`config.mk`:
```
export PLATFORM = ihp-sg13g2
export DESIGN_NAME = mips_ctrl_fsm_flat
export DESIGN_NICKNAME = d
export VERILOG_FILES = /design/src/rtl/mips_ctrl_pkg.sv /design/src/rtl/mips_ctrl_if.sv /design/src/rtl/mips_alu_dec.sv /design/src/rtl/mips_ctrl_fsm.sv /design/src/flat_wrapper.sv
export SDC_FILE = /design/constraint.sdc
export NUM_CORES = 1
export LEC_CHECK = 0
export BUFFER_PORTS_ARGS = -buffer_cell sg13g2_buf_2
export CORE_MARGIN = 20
export CORE_UTILIZATION = 25
export CTS_BUF_LIST = sg13g2_buf_4
export CTS_CLUSTER_SIZE = 7
export DETAILED_ROUTE_END_ITERATION = 6
export PLACE_DENSITY = 0.4
export RECOVER_POWER = 50
export SLEW_MARGIN = 10
export SYNTH_ARGS = -nofsm -noshare
export SYNTH_HDL_FRONTEND = slang
export SYNTH_SLANG_ARGS = --single-unit
```
`constraint.sdc`:
```
create_clock -name clk -period 1.25 [get_ports clk]
set_input_delay 0.0625 -clock clk [delete_from_list [all_inputs] [get_ports clk]]
set_output_delay 0.0625 -clock clk [all_outputs]
set_load 0.005 [all_outputs]
```
`src/rtl/mips_ctrl_pkg.sv`:
```
// Shared constants and types for the multi-cycle MIPS control unit:
// opcode/funct encodings, ALU operation codes and the FSM state type.
package mips_ctrl_pkg;

    localparam logic [5:0] OP_RTYPE = 6'b000000;
    localparam logic [5:0] OP_LW    = 6'b100011;
    localparam logic [5:0] OP_SW    = 6'b101011;
    localparam logic [5:0] OP_ADDI  = 6'b001000;
    localparam logic [5:0] OP_BEQ   = 6'b000100;
    localparam logic [5:0] OP_J     = 6'b000010;
    localparam logic [5:0] OP_HALT  = 6'b111111;

    localparam logic [5:0] FN_ADD = 6'b100000;
    localparam logic [5:0] FN_SUB = 6'b100010;
    localparam logic [5:0] FN_AND = 6'b100100;
    localparam logic [5:0] FN_OR  = 6'b100101;
    localparam logic [5:0] FN_SLT = 6'b101010;

    typedef enum logic [2:0] {
        ALU_ADD = 3'b000,
        ALU_SUB = 3'b001,
        ALU_AND = 3'b010,
        ALU_OR  = 3'b011,
        ALU_SLT = 3'b100
    } alu_op_t;

    typedef enum logic [2:0] {
        S_FETCH  = 3'd0,
        S_DECODE = 3'd1,
        S_EXEC   = 3'd2,
        S_MEM    = 3'd3,
        S_WB     = 3'd4,
        S_HALT   = 3'd5
    } state_t;

    // Opcodes that proceed from DECODE into EXEC.
    function automatic logic op_known(input logic [5:0] op);
        return (op == OP_RTYPE) || (op == OP_LW) || (op == OP_SW) ||
               (op == OP_ADDI) || (op == OP_BEQ) || (op == OP_J);
    endfunction

endpackage

```
`src/rtl/mips_ctrl_if.sv`:
```
// Instruction/handshake inputs and datapath control outputs of the
// control unit; the FSM uses the slave view, the environment the master.
interface mips_ctrl_if;

    logic [5:0] opcode;
    logic [5:0] funct;
    logic       zero;
    logic       mem_ready;

    logic       pc_we;
    logic       ir_we;
    logic       mem_rd;
    logic       mem_wr;
    logic       alu_src;
    logic       reg_dst;
    logic       mem_to_reg;
    logic       pc_src_br;
    logic       pc_src_j;
    logic [2:0] alu_op;
    logic       cu1;
    logic       cu3;
    logic       illegal;
    logic       halted;

    modport master (
        output opcode, funct, zero, mem_ready,
        input  pc_we, ir_we, mem_rd, mem_wr, alu_src, reg_dst, mem_to_reg,
               pc_src_br, pc_src_j, alu_op, cu1, cu3, illegal, halted
    );

    modport slave (
        input  opcode, funct, zero, mem_ready,
        output pc_we, ir_we, mem_rd, mem_wr, alu_src, reg_dst, mem_to_reg,
               pc_src_br, pc_src_j, alu_op, cu1, cu3, illegal, halted
    );

endinterface

```
`src/rtl/mips_alu_dec.sv`:
```
// Combinational (opcode, funct) -> ALU operation mapping. funct_ok_o is
// low only for an R-type with an unsupported funct field.
module mips_alu_dec
    import mips_ctrl_pkg::*;
(
    input  logic [5:0] opcode_i,
    input  logic [5:0] funct_i,
    output alu_op_t    alu_op_o,
    output logic       funct_ok_o
);

    always_comb begin
        alu_op_o   = ALU_ADD;
        funct_ok_o = 1'b1;
        if (opcode_i == OP_RTYPE) begin
            case (funct_i)
                FN_ADD:  alu_op_o = ALU_ADD;
                FN_SUB:  alu_op_o = ALU_SUB;
                FN_AND:  alu_op_o = ALU_AND;
                FN_OR:   alu_op_o = ALU_OR;
                FN_SLT:  alu_op_o = ALU_SLT;
                default: begin
                    alu_op_o   = ALU_ADD;
                    funct_ok_o = 1'b0;
                end
            endcase
        end else if (opcode_i == OP_BEQ) begin
            alu_op_o = ALU_SUB;
        end
    end

endmodule

```
`src/rtl/mips_ctrl_fsm.sv`:
```
// Multi-cycle MIPS control FSM. Instruction fields are captured in DECODE
// so EXEC/MEM/WB controls depend only on state and registered decode.
//
//   state    | meaning
//   ---------+-----------------------------------------------------------
//   S_FETCH  | read instruction memory; on mem_ready load IR and PC+4
//   S_DECODE | capture opcode/funct, set cu1; dispatch, halt or flag illegal
//   S_EXEC   | ALU operation; branch/jump resolve here
//   S_MEM    | data memory read (LW) or write (SW), waits on mem_ready
//   S_WB     | register file write-back
//   S_HALT   | absorbing stop state, left only through rst
module mips_ctrl_fsm
    import mips_ctrl_pkg::*;
(
    input logic        clk,
    input logic        rst,
    mips_ctrl_if.slave bus
);

    state_t     state_q, state_d;
    logic [5:0] op_q, op_d;
    logic [5:0] fn_q, fn_d;
    logic       cu1_q, cu1_d;
    logic       illegal_q, illegal_d;

    alu_op_t    dec_alu_op;
    logic       dec_funct_ok;
    logic       is_r, is_lw, kill_cu1;

    mips_alu_dec u_alu_dec (
        .opcode_i   (op_q),
        .funct_i    (fn_q),
        .alu_op_o   (dec_alu_op),
        .funct_ok_o (dec_funct_ok)
    );

    assign is_r  = (op_q == OP_RTYPE);
    assign is_lw = (op_q == OP_LW);
    // An R-type with an unsupported funct must not report a register write.
    assign kill_cu1 = (state_q == S_EXEC) && is_r && !dec_funct_ok;

    always_ff @(posedge clk) begin
        if (rst) begin
            state_q   <= S_FETCH;
            op_q      <= '0;
            fn_q      <= '0;
            cu1_q     <= 1'b0;
            illegal_q <= 1'b0;
        end else begin
            state_q   <= state_d;
            op_q      <= op_d;
            fn_q      <= fn_d;
            cu1_q     <= cu1_d;
            illegal_q <= illegal_d;
        end
    end

    always_comb begin
        state_d        = state_q;
        op_d           = op_q;
        fn_d           = fn_q;
        cu1_d          = cu1_q;
        illegal_d      = 1'b0;
        bus.pc_we      = 1'b0;
        bus.ir_we      = 1'b0;
        bus.mem_rd     = 1'b0;
        bus.mem_wr     = 1'b0;
        bus.alu_src    = 1'b0;
        bus.reg_dst    = 1'b0;
        bus.mem_to_reg = 1'b0;
        bus.pc_src_br  = 1'b0;
        bus.pc_src_j   = 1'b0;
        bus.alu_op     = ALU_ADD;

        case (state_q)
            S_FETCH: begin
                bus.mem_rd = 1'b1;
                if (bus.mem_ready) begin
                    bus.ir_we = 1'b1;
                    bus.pc_we = 1'b1;
                    state_d   = S_DECODE;
                end
            end
            S_DECODE: begin
                op_d  = bus.opcode;
                fn_d  = bus.funct;
                cu1_d = (bus.opcode == OP_RTYPE) || (bus.opcode == OP_LW) ||
                        (bus.opcode == OP_ADDI);
                if (op_known(bus.opcode)) begin
                    state_d = S_EXEC;
                end else if (bus.opcode == OP_HALT) begin
                    state_d = S_HALT;
                end else begin
                    state_d   = S_FETCH;
                    illegal_d = 1'b1;
                end
            end
            S_EXEC: begin
                bus.alu_op = dec_alu_op;
                case (op_q)
                    OP_RTYPE: begin
                        state_d = S_WB;
                        if (!dec_funct_ok) cu1_d = 1'b0;
                    end
                    OP_LW, OP_SW: begin
                        bus.alu_src = 1'b1;
                        state_d     = S_MEM;
                    end
                    OP_ADDI: begin
                        bus.alu_src = 1'b1;
                        state_d     = S_WB;
                    end
                    OP_BEQ: begin
                        bus.pc_src_br = bus.zero;
                        bus.pc_we     = bus.zero;
                        state_d       = S_FETCH;
                    end
                    OP_J: begin
                        bus.pc_src_j = 1'b1;
                        bus.pc_we    = 1'b1;
                        state_d      = S_FETCH;
                    end
                    default: state_d = S_FETCH;
                endcase
            end
            S_MEM: begin
                bus.mem_rd = is_lw;
                bus.mem_wr = !is_lw;
                if (bus.mem_ready) state_d = is_lw ? S_WB : S_FETCH;
            end
            S_WB: begin
                bus.reg_dst    = is_r;
                bus.mem_to_reg = is_lw;
                state_d        = S_FETCH;
            end
            S_HALT: state_d = S_HALT;
            default: state_d = S_FETCH;
        endcase

        if (state_d == S_FETCH) cu1_d = 1'b0;
    end

    assign bus.cu1     = cu1_q && !kill_cu1;
    assign bus.cu3     = (state_q == S_WB);
    assign bus.illegal = illegal_q;
    assign bus.halted  = (state_q == S_HALT);

endmodule

```
`src/flat_wrapper.sv`:
```
// flat-port wrapper written by rule: the top's interface ports become plain ports
module mips_ctrl_fsm_flat import mips_ctrl_pkg::*;
  (clk, rst, bus_opcode, bus_funct, bus_zero, bus_mem_ready, bus_pc_we, bus_ir_we, bus_mem_rd, bus_mem_wr, bus_alu_src, bus_reg_dst, bus_mem_to_reg, bus_pc_src_br, bus_pc_src_j, bus_alu_op, bus_cu1, bus_cu3, bus_illegal, bus_halted);
  mips_ctrl_if bus_i ();
  input logic clk;
  input logic rst;
  input wire logic [$bits(bus_i.opcode)-1:0] bus_opcode;
  input wire logic [$bits(bus_i.funct)-1:0] bus_funct;
  input wire logic [$bits(bus_i.zero)-1:0] bus_zero;
  input wire logic [$bits(bus_i.mem_ready)-1:0] bus_mem_ready;
  output wire logic [$bits(bus_i.pc_we)-1:0] bus_pc_we;
  output wire logic [$bits(bus_i.ir_we)-1:0] bus_ir_we;
  output wire logic [$bits(bus_i.mem_rd)-1:0] bus_mem_rd;
  output wire logic [$bits(bus_i.mem_wr)-1:0] bus_mem_wr;
  output wire logic [$bits(bus_i.alu_src)-1:0] bus_alu_src;
  output wire logic [$bits(bus_i.reg_dst)-1:0] bus_reg_dst;
  output wire logic [$bits(bus_i.mem_to_reg)-1:0] bus_mem_to_reg;
  output wire logic [$bits(bus_i.pc_src_br)-1:0] bus_pc_src_br;
  output wire logic [$bits(bus_i.pc_src_j)-1:0] bus_pc_src_j;
  output wire logic [$bits(bus_i.alu_op)-1:0] bus_alu_op;
  output wire logic [$bits(bus_i.cu1)-1:0] bus_cu1;
  output wire logic [$bits(bus_i.cu3)-1:0] bus_cu3;
  output wire logic [$bits(bus_i.illegal)-1:0] bus_illegal;
  output wire logic [$bits(bus_i.halted)-1:0] bus_halted;
  assign bus_i.opcode = bus_opcode;
  assign bus_i.funct = bus_funct;
  assign bus_i.zero = bus_zero;
  assign bus_i.mem_ready = bus_mem_ready;
  assign bus_pc_we = bus_i.pc_we;
  assign bus_ir_we = bus_i.ir_we;
  assign bus_mem_rd = bus_i.mem_rd;
  assign bus_mem_wr = bus_i.mem_wr;
  assign bus_alu_src = bus_i.alu_src;
  assign bus_reg_dst = bus_i.reg_dst;
  assign bus_mem_to_reg = bus_i.mem_to_reg;
  assign bus_pc_src_br = bus_i.pc_src_br;
  assign bus_pc_src_j = bus_i.pc_src_j;
  assign bus_alu_op = bus_i.alu_op;
  assign bus_cu1 = bus_i.cu1;
  assign bus_cu3 = bus_i.cu3;
  assign bus_illegal = bus_i.illegal;
  assign bus_halted = bus_i.halted;
  mips_ctrl_fsm u_core (.clk(clk), .rst(rst), .bus(bus_i));
endmodule
```
==> out/summary.txt, run 1 <==
Hold Path Depth -> 3
Multi-input gate area -> 1140 um^2
P_leak -> 333 nW
Seq pwr share -> 64.6%
P per Cell Area -> 464 nW/um^2
R2R depth -> 4
synth unique cells -> 31
crit start category -> flop
first-pass GRT wire length -> 7520 um
FP Rows -> 23
Wirelength per Cell -> 23.3 um
HPWL Detailed -> 4090 um
fin util -> 32.9%
critical path, cell by cell -> nor3_2 > nand3_1 > nor2_2 > nand2_2 > nor4_2 > buf_2
post-synth top area share -> 40.4%
share of cells above drive strength 1 -> 20.7%
Die Wd -> 131 um
switching fraction of total power -> 19.0%
Diodes inserted -> 0
total gr overflow -> 0
initial DRC count -> 38
Worst Path Required -> 1.19 ns
Hold-fix buffers, CTS -> 0
Stages on worst setup path -> 6
status -> finished, final reports clean
Least-Margin Pin Slew -> 0.175 ns
Skew-Pair Late Insertion Delay -> 0.19 ns
clock buffer depth -> 2
endpoints failing setup -> 0
post-route antenna net violation count -> 0
Max Slew Vio Count -> 0
top post-synthesis cells by area -> dfrbpq_1, nand2_1, a21oi_1
YS warnings -> 1
commonest non-fill, non-tap cell in the layout -> nand2_1
die area -> 17100 um^2
I/O pins -> 32
vias -> 1132
Mapped Cells -> 149
f_max -> 0.864 GHz
slowest stage delay, CP -> 0.22 ns
Worst path slowest cell -> dfrbpq_1
FF+latch area -> 836 um^2
maximum vdd drop -> 7.38 mV
Clock Power Share -> 24.6%
Comb power frac -> 10.7%
max-fanout violation count -> 0
Sum Neg Setup Slack -> 0 ns
Clock Pin Slew Worst Setup and Hold Paths -> 0.04 ns
Tcrit/Tclk final -> 92.6%
Initial Util -> 26.3%
final WL -> 4960 um
Post-Synthesis Cell Area -> 2060 um^2
Post-synth top flop -> dfrbpq_1
commonest cells after routing, fill and taps aside -> nand2_1, buf_2, a21oi_1, buf_1, tiehi
Max transition margin -> 93.0%
PortBufs -> 31
DRC viols -> 0
1st-pass router iterations -> 4
Fin Clk Skew -> 0.00274 ns
initial antenna violation count -> 0
maximum fanout along the worst path -> 5
Buf/Inv on CP -> 1
Data arrival, critical path -> 1.09 ns
minimum clock period -> 1.16 ns
CTS tree -> done
nature of the critical path endpoint -> output pin
Die Y -> 131 um
Max Cap Viol -> 0
sequential share of the synthesized area -> 40.4%
# Taps -> 0
clock root buffer -> buf_4
gp weighted congestion -> 0.509
Final Hold Fails -> 0
Hold Crit Class -> primary input to flop
cell-internal power -> 971 uW
Final nets -> 228
# H-tree levels -> 2
critical path's top delay family -> simple AND/OR/NAND/NOR gates
number of global-route vias before repair -> 1178
core box area -> 7850 um^2
cell taking the most area after synthesis -> dfrbpq_1
Area Overhead vs Synth -> 25.2%
synthesized area per cell -> 13.8 um^2
Num CTS Buffers -> 5
largest net degree at the start of global routing -> 9
filler cell count in the final layout -> 551
vias per cell -> 5.31
Net Sw Power -> 228 uW
FF+latch count, synth -> 17
Final Hold Slack -> 0.0469 ns
Setup CP Type -> flop to output pin
clock sinks -> 17
Global Route Usage Sum -> 4.07%
## synthesized netlist by cell type, types with 2 or more instances
cell	number
dfrbpq_1	17
nor2_1	11
nand2_1	33
inv_1	3
o21ai_1	5
nor2b_2	3
nor2b_1	10
and3_1	3
nand2b_1	2
and2_1	3
or2_1	4
buf_1	2
and4_1	2
nor4_1	2
a21oi_1	18
nor3_1	6
a22oi_1	4
nand4_1	4
nand3_1	5
## cells by family after synthesis
group	Yosys count	share of synthesized area [%]
simple gates	94	41.0
other cells	1	0.352
flops	17	40.4
mux	1	0.880
compound gates	28	12.9
buf+inv	8	4.49
## stage by stage
step | setup slack [ns] | std cells | power [mW] | instance area [um^2]
6_report | 0.0929 | 213 | 1.20 | 2580
3_3_place_gp | 0.119 | 201 | 0.910 | 2460
5_1_grt | -0.00218 | 213 | 1.25 | 2580
3_5_place_dp | 0.0771 | 201 | 0.909 | 2460
4_1_cts | 0.0124 | 210 | 1.21 | 2550
2_1_floorplan | 0.329 | 165 | 0.855 | 2180
## timing repair
item / in CTS / in global routing
resized for setup: 0 / 5
pin swaps: 2 / 4
setup buffers: 1 / 3
setup endpoints to repair: 1 / 5
hold endpoints to repair: 0 / 0
## path summary, 6_finish.rpt
kind               endpoint              start  slack [ns]
max           bus_alu_op[2]     u_core.op_q[0]        0.09
max reg2reg    u_core.cu1_q  u_core.state_q[0]        0.15
min reg2reg  u_core.fn_q[4]     u_core.fn_q[4]        0.30
min          u_core.fn_q[1]       bus_funct[1]        0.05
## sequential cells by signal, indices dropped and copies added, names as in the netlist
| register | count |
|---|---|
| u_core.op_q | 6 |
| u_core.state_q | 3 |
| u_core.fn_q | 6 |
| u_core.bus.illegal | 1 |
| u_core.cu1_q | 1 |
## power groups by stage
stage	Clock [mW]	Combinational [mW]	Sequential, mW
finish	0.295	0.129	0.776
global route	0.329	0.145	0.777
CTS	0.308	0.127	0.774
detailed placement	0	0.126	0.783
global placement	0	0.127	0.783
floorplan	0	0.0739	0.781
## metal layers
| metal | wire length, um | vias up | GRT usage [%] | share of wire, % |
|---|---|---|---|---|
| Metal4 | 26 | 0 | 0 | 0.52 |
| Metal2 | 2690 | 484 | 9.63 | 54 |
| Metal3 | 2240 | 9 | 6.95 | 45 |
| Metal5 | 0 | - | 0 | 0 |
| Metal1 | - | 639 | - | - |
## area by class of cell
class                           instances  share of cell area, %
Clock buffer                            5                   2.81
Clock inverter                          3                  0.632
Inverter                                4                  0.913
Multi-Input combinational cell        123                   44.3
Sequential cell                        17                   32.4
Tie cell                               17                   4.78
Timing Repair Buffer                   44                   14.2
## worst min-delay path, stage by stage
cell and delay, ns:
buf_2 0.06, nand2_1 0.03, a21oi_1 0.05
Power figures use the tool's default switching activity.
==> run 2: changes to the inputs <==
--- a/config.mk
+++ b/config.mk
@@ -5,6 +5,7 @@
 export SDC_FILE = /design/constraint.sdc
 export NUM_CORES = 1
 export LEC_CHECK = 0
+export ABC_AREA = 1
 export BUFFER_PORTS_ARGS = -buffer_cell sg13g2_buf_2
 export CORE_MARGIN = 20
 export CORE_UTILIZATION = 25
==> run 2 against run 1 <==
Compared with the run above: total power grew 0.81%; cell count grew 1.4%; clock skew grew 0.0020 ns; synthesized cell count grew 8.1%; global-route usage shrank 0.27 points; clock-buffer cell count is the same; maximum frequency grew 2.6%; via count shrank 4.8%; sequential power grew 2%; critical path depth is the same; clock power is essentially flat; worst hold slack lost 0.027 ns; critical path type unchanged; critical endpoint is now bus_pc_we; largest power group unchanged; highest routed layer unchanged.
==> out/summary.txt, run 2 <==
Die Y -> 131 um (about the same)
nature of the critical path endpoint -> output pin
fin util -> 32.1% (-0.86 points)
CTS tree -> done
gp weighted congestion -> 0.531 (+4.3%)
synthesized area per cell -> 12.8 um^2 (-7.7%)
final WL -> 4480 um (-9.7%)
DR WL Metal4 -> 5 um (-81%)
Global Route Usage Sum -> 3.80% (-0.27 points)
vias -> 1078 (-4.8%)
# Taps -> 0 (unchanged)
crit start category -> flop
top post-synthesis cells by area -> dfrbpq_1, nand2_1, a21oi_1
endpoints failing setup -> 0 (unchanged)
Worst Path Required -> 1.19 ns (about the same)
total gr overflow -> 0 (unchanged)
Clock Pin Slew Worst Setup and Hold Paths -> 0.04 ns (about the same)
status -> finished, final reports clean
clock buffer depth -> 2 (unchanged)
post-CTS sizing -> 0 (unchanged)
Worst path slowest cell -> dfrbpq_1
vias per cell -> 4.99 (-6.1%)
Post-Synthesis Cell Area -> 2060 um^2 (-0.26%)
P per Cell Area -> 481 nW/um^2 (+3.5%)
Buf/Inv on CP -> 2 (+1)
largest net degree at the start of global routing -> 9 (unchanged)
Sum Neg Setup Slack -> 0 ns (unchanged)
clock root buffer -> buf_4
share of cells above drive strength 1 -> 24.1% (+3.4 points)
critical path's top delay family -> simple AND/OR/NAND/NOR gates
Max Slew Vio Count -> 0 (unchanged)
f_max -> 0.887 GHz (+2.6%)
fin cells -> 216 (+1.4%)
Initial Util -> 26.2% (-0.069 points)
number of global-route vias before repair -> 1176 (-0.17%)
DRC viols -> 0 (unchanged)
Num CTS Buffers -> 5 (unchanged)
P_leak -> 334 nW (+0.41%)
Diodes inserted -> 0 (unchanged)
Final nets -> 231 (+1.3%)
max-fanout violation count -> 0 (unchanged)
largest registers -> u_core.fn_q (6), u_core.op_q (6), u_core.state_q (3)
slowest stage delay, CP -> 0.23 ns (about the same)
placed insts -> 208 (+3.5%)
post-synth top area share -> 40.5% (+0.10 points)
Final Hold Fails -> 0 (unchanged)
commonest cells after routing, fill and taps aside -> buf_2, inv_1, nand2_1
Die Wd -> 131 um (about the same)
Setup CP Type -> flop to output pin
initial antenna violation count -> 0 (unchanged)
sequential share of the synthesized area -> 40.5% (+0.10 points)
RSZ-0062 raised after global routing -> false
maximum vdd drop -> 3.19 mV (-57%)
# H-tree levels -> 2 (unchanged)
YS warnings -> 1 (unchanged)
Hold Crit Class -> primary input to flop
WL Metal3 -> 2160 um (-3.6%)
Data arrival, critical path -> 1.07 ns (-0.02 ns)
first-pass GRT wire length -> 7050 um (-6.2%)
cell taking the most area after synthesis -> dfrbpq_1
core box area -> 7850 um^2 (unchanged)
maximum fanout along the worst path -> 5 (unchanged)
Tcrit/Tclk final -> 90.2% (-2.4 points)
die area -> 17100 um^2 (-0.18%)
Wirelength per Cell -> 20.7 um (-11%)
Overall Power -> 1.21 mW (+0.81%)
wl on Metal2 -> 2310 um (-14%)
synth unique cells -> 21 (-32%)
Max Cap Viol -> 0 (unchanged)
PortBufs -> 31 (unchanged)
FF+latch count, synth -> 17 (unchanged)
I/O pins -> 32 (unchanged)
count leader, synth -> nand2_1
Skew-Pair Late Insertion Delay -> 0.19 ns (about the same)
post-route antenna net violation count -> 0 (unchanged)
critical path, cell by cell -> inv_4 > nor3_2 > nand3_1 > nor2b_1 > or3_1 > buf_2
Post-synth top flop -> dfrbpq_1
minimum clock period -> 1.13 ns (-0.0294 ns)
Mapped Cells -> 161 (+8.1%)
initial DRC count -> 25 (-34%)
Area Overhead vs Synth -> 22.3%
Max transition margin -> 90.6% (-2.4 points)
FF-to-FF setup slack -> 0.13 ns (-0.02 ns)
Least-Margin Pin Slew -> 0.236 ns (+0.0603 ns)
FP Rows -> 23 (unchanged)
1st-pass router iterations -> 4 (unchanged)
commonest non-fill, non-tap cell in the layout -> buf_2
HPWL Detailed -> 3790 um (-7.3%)
Fin Clk Skew -> 0.00473 ns (+0.00198 ns)
clock sinks -> 17 (unchanged)
synth cell count leaders -> nand2_1, inv_1, dfrbpq_1, nor2_1
==> run 2: cell types whose count changed after synthesis, sizes merged, moves of 4 or more <==
cell	delta
inv	+22
nand2	-7
nand4	-4
nor2	+11
nor2b	-4
nor3	+6
o21ai	+10
or2	-4
==> run 2: final timing paths <==
check / startpoint / endpoint / cells past startpoint
hold reg to reg: u_core.fn_q[5] / u_core.fn_q[5] / 2
setup reg to reg: u_core.state_q[0] / u_core.cu1_q / 8
setup / recovery: u_core.state_q[1] / bus_pc_we / 6
hold / removal: rst / u_core.state_q[0] / 2
==> run 2: layout make-up <==
cell class                      count  area [um^2]
Fill cell                         561         5330
Multi-Input combinational cell    114         1020
Sequential cell                    17          833
Timing Repair Buffer               34          294
Inverter                           26          154
Tie cell                           17          123
Clock buffer                        5         72.6
Clock inverter                      3         16.3
==> run 2: per-layer routing <==
layer	up-vias	GRT usage (%)	part of all wire (%)
Metal1	620	-	-
Metal2	454	8.64	52
Metal3	4	6.74	48
Metal4	0	0	0.11
Metal5	-	0	0
==> run 2: timing repair <==
action	in CTS	in global routing
hold buffers	0	0
endpoints found under the setup margin	0	1
hold endpoints to repair	0	0
setup buffers	0	0
==> run 2: stage by stage <==
| stage | area (um^2) | setup WS [ns] | hold WS [ns] |
|---|---|---|---|
| detailed placement | 2450 | 0.204 | 0.215 |
| global route | 2520 | 0.00154 | 0.0140 |
| finish | 2520 | 0.122 | 0.0199 |
| global placement | 2450 | 0.179 | 0.216 |
| floorplan | 2170 | 0.340 | 0.115 |
| CTS | 2540 | 0.0796 | 0.0155 |
==> run 2: power breakdown <==
group	switching, mW	internal (mW)	total, mW
sequential	0.0153	0.773	0.788
combinational	0.0786	0.0486	0.127
clock	0.140	0.154	0.294
==> run 2: cells by family (layout without fill, tap and decap cells) <==
family / Yosys count / count (layout) / share of synthesized area, %
simple gates: 83 / 83 / 36.5
buf+inv: 29 / 68 / 8.91
compound gates: 31 / 31 / 13.8
other cells: 1 / 17 / 0.353
flops: 17 / 17 / 40.5
